===== src/rtl/sixteen_bit_sequential_divider_if.sv =====
// Operand/result handshake bundle for the sequential divider.
// The master side presents operands and drains results; the slave side is the divider.
interface sixteen_bit_sequential_divider_if #(
    parameter int unsigned DIVIDEND_W = 16,
    parameter int unsigned DIVISOR_W  = 8
);
    logic                  in_valid;
    logic                  in_ready;
    logic [DIVIDEND_W-1:0] in1;
    logic [DIVISOR_W-1:0]  in2;
    logic                  out_valid;
    logic                  out_ready;
    logic [DIVIDEND_W-1:0] out;
    logic [DIVISOR_W-1:0]  rem;
    logic                  div_by_zero;

    modport master (
        output in_valid, in1, in2, out_ready,
        input  in_ready, out_valid, out, rem, div_by_zero
    );

    modport slave (
        input  in_valid, in1, in2, out_ready,
        output in_ready, out_valid, out, rem, div_by_zero
    );
endinterface


===== src/rtl/sixteen_bit_sequential_divider.sv =====
// Iterative restoring divider: one quotient bit per clock, unsigned dividend / divisor.
// Divide by zero yields all-ones quotient and remainder with div_by_zero set.
module sixteen_bit_sequential_divider #(
    parameter int unsigned DIVIDEND_W = 16,
    parameter int unsigned DIVISOR_W  = 8
) (
    input logic clk,
    input logic rst_n,
    sixteen_bit_sequential_divider_if.slave bus
);
    localparam int unsigned CNT_W = (DIVIDEND_W > 1) ? $clog2(DIVIDEND_W) : 1;
    localparam logic [CNT_W-1:0] LAST = CNT_W'(DIVIDEND_W - 1);

    typedef enum logic [1:0] {IDLE, BUSY, DONE} state_t;

    state_t                state, state_next;
    logic [DIVIDEND_W-1:0] dividend;
    logic [DIVISOR_W-1:0]  divisor;
    logic [DIVISOR_W-1:0]  partial;
    logic [CNT_W-1:0]      count;
    logic                  ready_q;
    logic [DIVIDEND_W-1:0] quot_q;
    logic [DIVISOR_W-1:0]  rem_q;
    logic                  dbz_q;

    logic                  accept;
    logic [DIVISOR_W:0]    shifted;
    logic [DIVISOR_W:0]    diff;
    logic                  q_bit;
    logic [DIVISOR_W-1:0]  partial_next;
    logic [DIVIDEND_W-1:0] dividend_next;

    // The restored remainder is always below the divisor, so only the shifted
    // working value needs the extra bit; the borrow out of the trial subtract
    // decides the quotient bit.
    always_comb begin
        accept        = (state == IDLE) && ready_q && bus.in_valid;
        shifted       = {partial, dividend[DIVIDEND_W-1]};
        diff          = shifted - {1'b0, divisor};
        q_bit         = ~diff[DIVISOR_W];
        partial_next  = q_bit ? diff[DIVISOR_W-1:0] : shifted[DIVISOR_W-1:0];
        dividend_next = {dividend[DIVIDEND_W-2:0], q_bit};
    end

    always_comb begin
        state_next = state;
        case (state)
            IDLE: if (accept) state_next = (bus.in2 == '0) ? DONE : BUSY;
            BUSY: if (count == LAST) state_next = DONE;
            DONE: if (bus.out_ready) state_next = IDLE;
            default: state_next = IDLE;
        endcase
    end

    always_ff @(posedge clk) begin
        if (!rst_n) state <= IDLE;
        else        state <= state_next;
    end

    always_ff @(posedge clk) begin
        if (!rst_n) begin
            ready_q  <= 1'b0;
            dividend <= '0;
            divisor  <= '0;
            partial  <= '0;
            count    <= '0;
            quot_q   <= '0;
            rem_q    <= '0;
            dbz_q    <= 1'b0;
        end else begin
            ready_q <= (state_next == IDLE);
            if (accept) begin
                dividend <= bus.in1;
                divisor  <= bus.in2;
                partial  <= '0;
                count    <= '0;
                if (bus.in2 == '0) begin
                    quot_q <= '1;
                    rem_q  <= '1;
                    dbz_q  <= 1'b1;
                end
            end else if (state == BUSY) begin
                dividend <= dividend_next;
                partial  <= partial_next;
                count    <= count + 1'b1;
                if (count == LAST) begin
                    quot_q <= dividend_next;
                    rem_q  <= partial_next;
                    dbz_q  <= 1'b0;
                end
            end
        end
    end

    assign bus.in_ready    = ready_q;
    assign bus.out_valid   = (state == DONE);
    assign bus.out         = quot_q;
    assign bus.rem         = rem_q;
    assign bus.div_by_zero = dbz_q;
endmodule


===== src/flat_wrapper.sv =====
// flat-port wrapper written by rule: the top's interface ports become plain ports
module sixteen_bit_sequential_divider_flat 
#(
    parameter int unsigned DIVIDEND_W = 16,
    parameter int unsigned DIVISOR_W  = 8
)
  (clk, rst_n, bus_in_valid, bus_in1, bus_in2, bus_out_ready, bus_in_ready, bus_out_valid, bus_out, bus_rem, bus_div_by_zero);
  sixteen_bit_sequential_divider_if #(.DIVIDEND_W(DIVIDEND_W), .DIVISOR_W(DIVISOR_W)) bus_i ();
  input logic clk;
  input logic rst_n;
  input wire logic [$bits(bus_i.in_valid)-1:0] bus_in_valid;
  input wire logic [$bits(bus_i.in1)-1:0] bus_in1;
  input wire logic [$bits(bus_i.in2)-1:0] bus_in2;
  input wire logic [$bits(bus_i.out_ready)-1:0] bus_out_ready;
  output wire logic [$bits(bus_i.in_ready)-1:0] bus_in_ready;
  output wire logic [$bits(bus_i.out_valid)-1:0] bus_out_valid;
  output wire logic [$bits(bus_i.out)-1:0] bus_out;
  output wire logic [$bits(bus_i.rem)-1:0] bus_rem;
  output wire logic [$bits(bus_i.div_by_zero)-1:0] bus_div_by_zero;
  assign bus_i.in_valid = bus_in_valid;
  assign bus_i.in1 = bus_in1;
  assign bus_i.in2 = bus_in2;
  assign bus_i.out_ready = bus_out_ready;
  assign bus_in_ready = bus_i.in_ready;
  assign bus_out_valid = bus_i.out_valid;
  assign bus_out = bus_i.out;
  assign bus_rem = bus_i.rem;
  assign bus_div_by_zero = bus_i.div_by_zero;
  sixteen_bit_sequential_divider #(.DIVIDEND_W(DIVIDEND_W), .DIVISOR_W(DIVISOR_W)) u_core (.clk(clk), .rst_n(rst_n), .bus(bus_i));
endmodule

===== config.mk =====
export PLATFORM = ihp-sg13g2
export DESIGN_NAME = sixteen_bit_sequential_divider_flat
export DESIGN_NICKNAME = d
export VERILOG_FILES = /design/src/rtl/sixteen_bit_sequential_divider_if.sv /design/src/rtl/sixteen_bit_sequential_divider.sv /design/src/flat_wrapper.sv
export SDC_FILE = /design/constraint.sdc
export NUM_CORES = 1
export LEC_CHECK = 0
export BUFFER_PORTS_ARGS = -buffer_cell sg13g2_buf_2
export CAP_MARGIN = 30
export CORE_MARGIN = 30
export CORE_UTILIZATION = 35
export CTS_CLUSTER_SIZE = 6
export DETAILED_ROUTE_END_ITERATION = 8
export PLACE_DENSITY = 0.51
export SLEW_MARGIN = 40
export SYNTH_ARGS = -nofsm -noshare
export SYNTH_HDL_FRONTEND = slang
export SYNTH_SLANG_ARGS = --single-unit

===== constraint.sdc =====
create_clock -name clk -period 2 [get_ports clk]
set_input_delay 0.1 -clock clk [delete_from_list [all_inputs] [get_ports clk]]
set_output_delay 0.1 -clock clk [all_outputs]
set_load 0.01 [all_outputs]

# Yosys cells after proc, flatten, opt, wreduce, memory -nomap -nowiden
# Index checks and enable logic that the tools add are counted.
# totals
inputBits,28
word_cells,46
output_inout_bits,27
reg_bits,64
# classes
bitwise_logic,2
n_addsub,2
n_eq_ne,4
reduce_logical,9
mux,20
# ops
op,count
2-to-1 mux 16 bit,6
2-to-1 mux 8 bit,5
subtractor 9 x 8 -> 9 bit,1
zero test 8 bit,1
2-to-1 mux 2 bit,4
one-hot mux 2 bit (3 select lines),1
"adder 4 x 1 -> 4 bit, second input constant",1
"equality test 4 bit, second input constant",1
zero test 2 bit,2
2-to-1 mux 1 bit,4
nonzero test 2 bit,2
AND reduction 3 bit,1
"equality test 2 x 1 -> 1 bit, second input constant",1
"equality test 2 bit, second input constant",1
logical AND 1 bit,2
"!= test 2 bit, second input constant",1
NOT 1 bit,2
OR reduction 2 bit,1

# Logic depth before layout (Yosys ltp)
# Gate-level depths: netlist of the first run.
# depth
ltp_word,6
mapped_depth,8
mapped_depth_nobuf,7

# Worst setup path after synthesis of the first run
# Ideal clock, no wire load.
# synth_path
path_kind,register to register
from,register u_core.partial[4]
to,register u_core.rem_q[7] (netlist: u_core.bus.rem[7])
n_path_buf,0
stages_incl_launch_ff,8
slack_ps,508
setup_ps,118
t_arrival_ps,1374
required_time_ps,1882
path_cell_list,dfrbpq_1 nor2b_1 and3_1 or4_1 and4_2 nand3_1 or4_1 and4_1
# synth_between
elab_chain_cells,5
# synth_lines
item,line_no,source
start: declaration,sixteen_bit_sequential_divider.sv:19,logic [DIVISOR_W-1:0] partial;
start signal: assignment,sixteen_bit_sequential_divider.sv:84,partial <= partial_next;
subtractor 9 x 8 -> 9 bit,sixteen_bit_sequential_divider.sv:39,"diff = shifted - {1'b0, divisor};"
2-to-1 mux 8 bit,sixteen_bit_sequential_divider.sv:41,partial_next = q_bit ? diff[DIVISOR_W-1:0] : shifted[DIVISOR_W-1:0];
2-to-1 mux 8 bit,sixteen_bit_sequential_divider.sv:86,if (count == LAST) begin
2-to-1 mux 8 bit,sixteen_bit_sequential_divider.sv:82,end else if (state == BUSY) begin
2-to-1 mux 8 bit,sixteen_bit_sequential_divider.sv:72,if (accept) begin
end signal: assignment,sixteen_bit_sequential_divider.sv:88,rem_q <= partial_next;
end: declaration,sixteen_bit_sequential_divider.sv:23,logic [DIVISOR_W-1:0] rem_q;
# Every way passes these cells. The select of a mux whose other input is x is not followed.
# A chain may end at the register's enable or synchronous reset.

# Final worst setup path of the first run
# layout_path
from,register u_core.divisor[6]
to,register u_core.rem_q[7] (netlist: u_core.bus.rem[7])
# layout_between
elab_chain_cells,5
# layout_lines
item,line_no,source
start: declaration,sixteen_bit_sequential_divider.sv:18,logic [DIVISOR_W-1:0] divisor;
start signal: assignment,sixteen_bit_sequential_divider.sv:74,divisor <= bus.in2;
subtractor 9 x 8 -> 9 bit,sixteen_bit_sequential_divider.sv:39,
2-to-1 mux 8 bit,sixteen_bit_sequential_divider.sv:41,
2-to-1 mux 8 bit,sixteen_bit_sequential_divider.sv:86,
2-to-1 mux 8 bit,sixteen_bit_sequential_divider.sv:82,
2-to-1 mux 8 bit,sixteen_bit_sequential_divider.sv:72,
# Every way passes these cells. The select of a mux whose other input is x is not followed.

==> summary.md, run 1 <==
| Metric | Value |
|---|---|
| XOR/XNOR Fraction of Synth Area | 3.44% |
| Post-Syn Area | 6320 um^2 |
| Relative slew margins | 81.3% |
| CP Capture Type | register |
| Share of cells above drive strength 1 | 14.9% |
| CTS root buf | buf_4 |
| Sequential-to-total area share from yosys stat | 49.6% |
| Hold WC Path Type | input port to register |
| Maxcap violations | 0 |
| CP Data Arrival Time | 1.96 ns |
| Peak supply drop | 8.97 mV |
| Vias per cell | 5.67 |
| Detailed Route Iter0 Violations | 120 |
| Violated checks | fanout limit |
| First-pass GRT wire length | 22000 um |
| Vias in the first global route | 3398 |
| Max Root-Sink Buffers | 2 |
| CTS Sinks | 64 |
| Worst-Margin Slew | 0.470 ns |
| Compound-gate portion of the synthesized area | 19.7% |
| Detailed Place HPWL | 10900 um |
| Initial antenna violation count | 0 |
| Final Max Tran Viols | 0 |
| Layout area overhead | 26.1% |
| RSZ-0062 raised after global routing | false |
| Power consumption | 3110 uW |
| Core ar. | 17700 um^2 |
| Yosys warning count | 1 |
| Synth cell types | 37 |
| Latest clock arrival within the worst-skew pair | 0.33 ns |
| Final core occ | 45.0% |
| PortBufs | 54 |
| Clk pin slew, worst setup/hold paths | 0.03 ns |
| Skew final | 0.00463 ns |
| Die X | 194 um |
| Most frequent cells in the layout | dfrbpq_1, tiehi, a21oi_1, buf_2, o21ai_1 |
| CTS tree | done |
| Min cycle time layout | 1.74 ns |
| Final hold violations | 0 |
| Max-fanout violation count | 1 |
| Antenna diodes | 0 |
| Mean area per synthesized cell | 16.0 um^2 |
| N_taps | 0 |
| DR pass1 iterations | 4 |
| GRT overflow | 0 |
| Worst setup SP type | register |
| Setup CP Type | register to register |
| Cts bufs inserted | 17 |
| Simple-gate portion of the synthesized area | 20.2% |
| GPL Wtd Cong | 0.505 |
| Pleak | 0.645 uW |
| Setup TNS | 0 ns |
| Number of setup buffers added after CTS | 0 |
| Row count | 35 |
| Antenna-violating nets left | 0 |
| Flops & latches, synth | 64 |
| H-tree depth | 4 |
| Outcome | complete, but fails checks |
| Final setup fails | 0 |
| Initial Util | 35.7% |
| Critical Path Fanout Max | 8 |
| Synthesized instance count | 396 |
| Num ports | 55 |
| Die area | 37800 um^2 |
| GRT Total Usage | 5.21% |
| Worst Hold Slack | 0.0232 ns |
| FMAX | 574 MHz |
| Vias | 3159 |
| Fin crit share | 87.0% |
| Routed WL | 14000 um |
| Nets | 587 |
| Filler instances | 1088 |
| # DRC | 0 |
| Worst Path Required | 2.21 ns |
| Post-DR wirelength/cell | 25.0 um |
| Die H | 194 um |
| PwrDens | 390 nW/um^2 |
| Largest net degree at the start of global routing | 17 |
| Largest family of logic cells by synthesized area | simple AND/OR/NAND/NOR gates |
| Post-synthesis mux area share | 0.316% |
flip-flops by register name (all words and copies together) (netlist names):
name / cells
u_core.bus.out: 16
u_core.dividend: 16
u_core.partial: 8
u_core.divisor: 8
u_core.count: 4
u_core.state: 2
u_core.bus.rem: 8
u_core.bus.div_by_zero: 1
u_core.bus.in_ready: 1
worst max-delay path: stages, from the launching register on:
cell,delay [ns]
dfrbpq_1,0.25
nand2b_2,0.16
o21ai_1,0.25
or4_1,0.16
and4_2,0.22
nand3_1,0.25
or4_1,0.25
and4_1,0.09
cells in the mapped netlist, drive strengths merged:
| cell | instances | area [um^2] |
|---|---|---|
| a21oi | 58 | 532 |
| a21o | 6 | 76.2 |
| nor2b | 13 | 125 |
| o21ai | 40 | 363 |
| or2 | 2 | 18.1 |
| nor3 | 10 | 90.7 |
| a22oi | 16 | 174 |
| mux2 | 1 | 20.0 |
| xnor2 | 9 | 131 |
| nand2 | 38 | 276 |
| or4 | 5 | 74.4 |
| dfrbpq | 64 | 3140 |
| nand3 | 12 | 109 |
| and4 | 6 | 88.9 |
| buf | 24 | 274 |
| nand4 | 9 | 98.0 |
| inv | 26 | 142 |
| nand2b | 12 | 114 |
| nor2 | 19 | 138 |
| or3 | 1 | 12.7 |
| and2 | 2 | 18.1 |
| xor2 | 6 | 87.1 |
| a221oi | 7 | 102 |
| and3 | 3 | 38.1 |
| nor4 | 5 | 65.3 |
| tiehi | 1 | 7.26 |
| nand3b | 1 | 12.7 |
where the power goes:
part           total [uW]  internal [uW]  switching, uW
clock                 963            601            361
combinational         329            137            192
sequential           1820           1790           29.5
final timing paths:
check	depth (start not counted)	start	slack, ns	end
setup / recovery	7	u_core.divisor[6]$_SDFFE_PN0P_	0.26	u_core.bus.rem[7]$_SDFFE_PN0P_
hold / removal	3	rst_n	0.02	u_core.dividend[15]$_SDFFE_PN0P_
setup reg to reg	7	u_core.divisor[6]$_SDFFE_PN0P_	0.26	u_core.bus.rem[7]$_SDFFE_PN0P_
hold reg to reg	2	u_core.bus.out[10]$_SDFFE_PN0P_	0.29	u_core.bus.out[10]$_SDFFE_PN0P_
metal layers:
layer	GRT usage (%)	wire length, um	vias to the layer above
Metal1	-	-	1705
Metal2	12.4	7350	1412
Metal3	8.42	6140	40
Metal4	0.408	389	2
Metal5	0.0945	72	-
final cells by class:
| type | count | area [um^2] | share of cell area (%) |
|---|---|---|---|
| Multi-Input combinational cell | 281 | 2760 | 34.7 |
| Tie cell | 64 | 464 | 5.83 |
| Inverter | 26 | 142 | 1.78 |
| Sequential cell | 64 | 3140 | 39.3 |
| Clock buffer | 17 | 392 | 4.92 |
| Timing Repair Buffer | 105 | 1070 | 13.5 |
through the flow:
| stage | area [um^2] | cells | worst slack [ns] |
|---|---|---|---|
| floorplan | 6780 | 459 | 0.508 |
| global placement | 7200 | 517 | 0.369 |
| detailed placement | 7200 | 517 | 0.306 |
| CTS | 7970 | 557 | 0.287 |
| global route | 7970 | 557 | 0.118 |
| finish | 7970 | 557 | 0.259 |
logic make-up (layout without fill, tap and decap cells):
group | count (synthesis) | after routing
other | 1 | 64
DFF | 64 | 64
AOI/OAI and AO/OA | 127 | 127
muxes | 1 | 1
and+or+nand+nor | 138 | 138
xor gates and xnor gates | 15 | 15
buffers and inverters | 50 | 148
what timing repair did:
action | 4_1_cts | 5_1_grt
gates resized for setup | 0 | 0
hold buffers | 23 | 0
hold endpoints to repair | 24 | 0
Power figures use the tool's default switching activity.
==> run 2: changes to the inputs <==
Settings changed: CORE_MARGIN 30 to 20.
==> run 2 against run 1 <==
Against the previous run:
- the flow still finishes with violations (fanout limit)
- die area down 20%
- critical endpoint unchanged
- core utilization rose by 1.6 points
- cell count grew 0.90%
==> summary.md, run 2 (synthesized netlist as in run 1, its figures left out) <==
| Metric | Value |
|---|---|
| CP Capture Type | register (unchanged) |
| DR pass1 iterations | 4 (unchanged) |
| Max Root-Sink Buffers | 2 (unchanged) |
| Final core occ | 46.6% (was 45.0%) |
| Combinational power share | 10.6% (about the same) |
| PwrDens | 389 nW/um^2 (was 390 nW/um^2) |
| CTS Sinks | 64 (unchanged) |
| Metal3 wire length | 6080 um (was 6140 um) |
| PortBufs | 54 (unchanged) |
| CP max stage cell | or4_1 (was dfrbpq_1) |
| Clock power share | 31.1% (was 30.9%) |
| Latest clock arrival within the worst-skew pair | 0.33 ns (about the same) |
| # DRC | 0 (unchanged) |
| Skew final | 0.00492 ns (was 0.00463 ns) |
| Relative slew margins | 81.0% (was 81.3%) |
| Max-fanout violation count | 1 (unchanged) |
| CTS Hold Bufs | 25 (was 23) |
| Num ports | 55 (unchanged) |
| Routed WL | 13500 um (was 14000 um) |
| FMAX | 576 MHz (was 574 MHz) |
| Antenna diodes | 0 (unchanged) |
| PostCTS Resize Cnt | 0 (unchanged) |
| Detailed Route Iter0 Violations | 162 (was 120) |
| Worst setup SP type | register (unchanged) |
| Cell breakdown of the critical path | nand2b_2 -> o21ai_1 -> or4_1 -> and4_2 -> nand3_1 -> or4_1 -> and4_1 (unchanged) |
| Share of cells above drive strength 1 | 14.4% (was 14.9%) |
| Metal4 Wirelength | 242 um (was 389 um) |
| Post-DR wirelength/cell | 24.0 um (was 25.0 um) |
| Hold WC Path Type | input port to register (unchanged) |
| Vias per cell | 5.64 (was 5.67) |
| Most frequent cells in the layout | dfrbpq_1, tiehi, a21oi_1 (was dfrbpq_1, tiehi, a21oi_1, buf_2, o21ai_1) |
| Filler instances | 1092 (was 1088) |
| Initial Util | 36.7% (was 35.7%) |
| GRT overflow | 0 (unchanged) |
| Switching share of power | 18.9% (was 18.7%) |
| Row count | 34 (was 35) |
| Largest net degree at the start of global routing | 17 (unchanged) |
| Detailed Place HPWL | 10400 um (was 10900 um) |
| Die H | 174 um (was 194 um) |
| Min cycle time layout | 1.74 ns (about the same) |
| Maxcap violations | 0 (unchanged) |
| RSZ-0062 raised after global routing | false (unchanged) |
| Internal | 2530 uW (about the same) |
| Violated checks | fanout limit (unchanged) |
| Max incr delay on CP | 0.26 ns (was 0.25 ns) |
| Worst slack at placement | 0.286 ns (was 0.306 ns) |
| Worst Path Required | 2.22 ns (was 2.21 ns) |
| Final Max Tran Viols | 0 (unchanged) |
| First-pass GRT wire length | 21500 um (was 22000 um) |
| GPL Wtd Cong | 0.505 (about the same) |
| Final hold violations | 0 (unchanged) |
| CTS root buf | buf_4 (unchanged) |
| Layout area overhead | 26.9% (was 26.1%) |
| Worst-Margin Slew | 0.476 ns (was 0.470 ns) |
| Critical Path Fanout Max | 8 (unchanged) |
| Die X | 174 um (was 194 um) |
| Outcome | complete, but fails checks (unchanged) |
| Vias in the first global route | 3317 (was 3398) |
| Clk pin slew, worst setup/hold paths | 0.03 ns (about the same) |
| Setup CP Type | register to register (unchanged) |
| Most frequent CP cell | or4_1 (unchanged) |
| GRT Total Usage | 6.17% (was 5.21%) |
| Fin crit share | 86.8% (was 87.0%) |
| CTS tree | done (unchanged) |
| Switching Power | 588 uW (was 583 uW) |
| Initial antenna violation count | 0 (unchanged) |
| Setup TNS | 0 ns (unchanged) |
| CP Data Arrival Time | 1.95 ns (was 1.96 ns) |
| Routed Metal2 length | 7140 um (was 7350 um) |
| Final setup fails | 0 (unchanged) |
| Vias | 3172 (was 3159) |
| Cts bufs inserted | 17 (unchanged) |
| Antenna-violating nets left | 0 (unchanged) |
| Core ar. | 17200 um^2 (was 17700 um^2) |
| Number of setup buffers added after CTS | 0 (unchanged) |
| Nets | 592 (was 587) |
| N_taps | 0 (unchanged) |
| Peak supply drop | 4.32 mV (was 8.97 mV) |
| Post-route setup slack | 0.264 ns (was 0.259 ns) |
| Flop pwr share | 58.3% (was 58.5%) |
| H-tree depth | 4 (unchanged) |
| Die area | 30400 um^2 (was 37800 um^2) |
| Pleak | 0.601 uW (was 0.645 uW) |
## run 2: power groups by stage
stage | clock, uW | sequential (uW) | combinational [uW]
after floorplan | 0 | 1830 | 223
after global placement | 0 | 1840 | 298
after detailed placement | 0 | 1840 | 297
after CTS | 999 | 1820 | 329
after global routing | 1050 | 1820 | 367
final | 968 | 1820 | 331
## run 2: worst max-delay path, delay by kind of cell (launching register included)
kind             cells  cell delay, ns
AO/OA/AOI/OAI        1            0.25
AND/OR/NAND/NOR      6            1.13
flip-flops           1            0.24
## run 2: layout make-up
| class | count | area, um^2 | share of cell area, % |
|---|---|---|---|
| Sequential cell | 64 | 3140 | 39.1 |
| Multi-Input combinational cell | 281 | 2760 | 34.4 |
| Timing Repair Buffer | 110 | 1120 | 14.0 |
| Clock buffer | 17 | 392 | 4.89 |
| Tie cell | 64 | 464 | 5.79 |
| Inverter | 26 | 142 | 1.76 |
## run 2: final timing paths
kind	start	end	slack (ns)	cells past startpoint
max reg2reg	u_core.divisor[6]$_SDFFE_PN0P_	u_core.bus.rem[7]$_SDFFE_PN0P_	0.26	7
min reg2reg	u_core.bus.out[13]$_SDFFE_PN0P_	u_core.bus.out[13]$_SDFFE_PN0P_	0.28	2
min	bus_in1[0]	u_core.dividend[0]$_SDFFE_PN0P_	0.04	3
max	u_core.divisor[6]$_SDFFE_PN0P_	u_core.bus.rem[7]$_SDFFE_PN0P_	0.26	7
## run 2: metal layers
layer | share of wire (%) | GRT usage [%] | vias to the layer above
Metal4 | 1.8 | 0 | 0
Metal2 | 53 | 15.1 | 1404
Metal3 | 45 | 10.2 | 53
Metal1 | - | - | 1715
Metal5 | 0 | 0 | -
## run 2: metrics by stage
stage | hold WS (ns) | area [um^2] | std cells | total power [uW]
after detailed placement | 0.279 | 7220 | 520 | 2130
final | 0.0375 | 8020 | 562 | 3120
after CTS | 0.00657 | 8020 | 562 | 3150
after global routing | 0.0202 | 8020 | 562 | 3240
after floorplan | 0.206 | 6780 | 459 | 2050
after global placement | 0.276 | 7220 | 520 | 2130
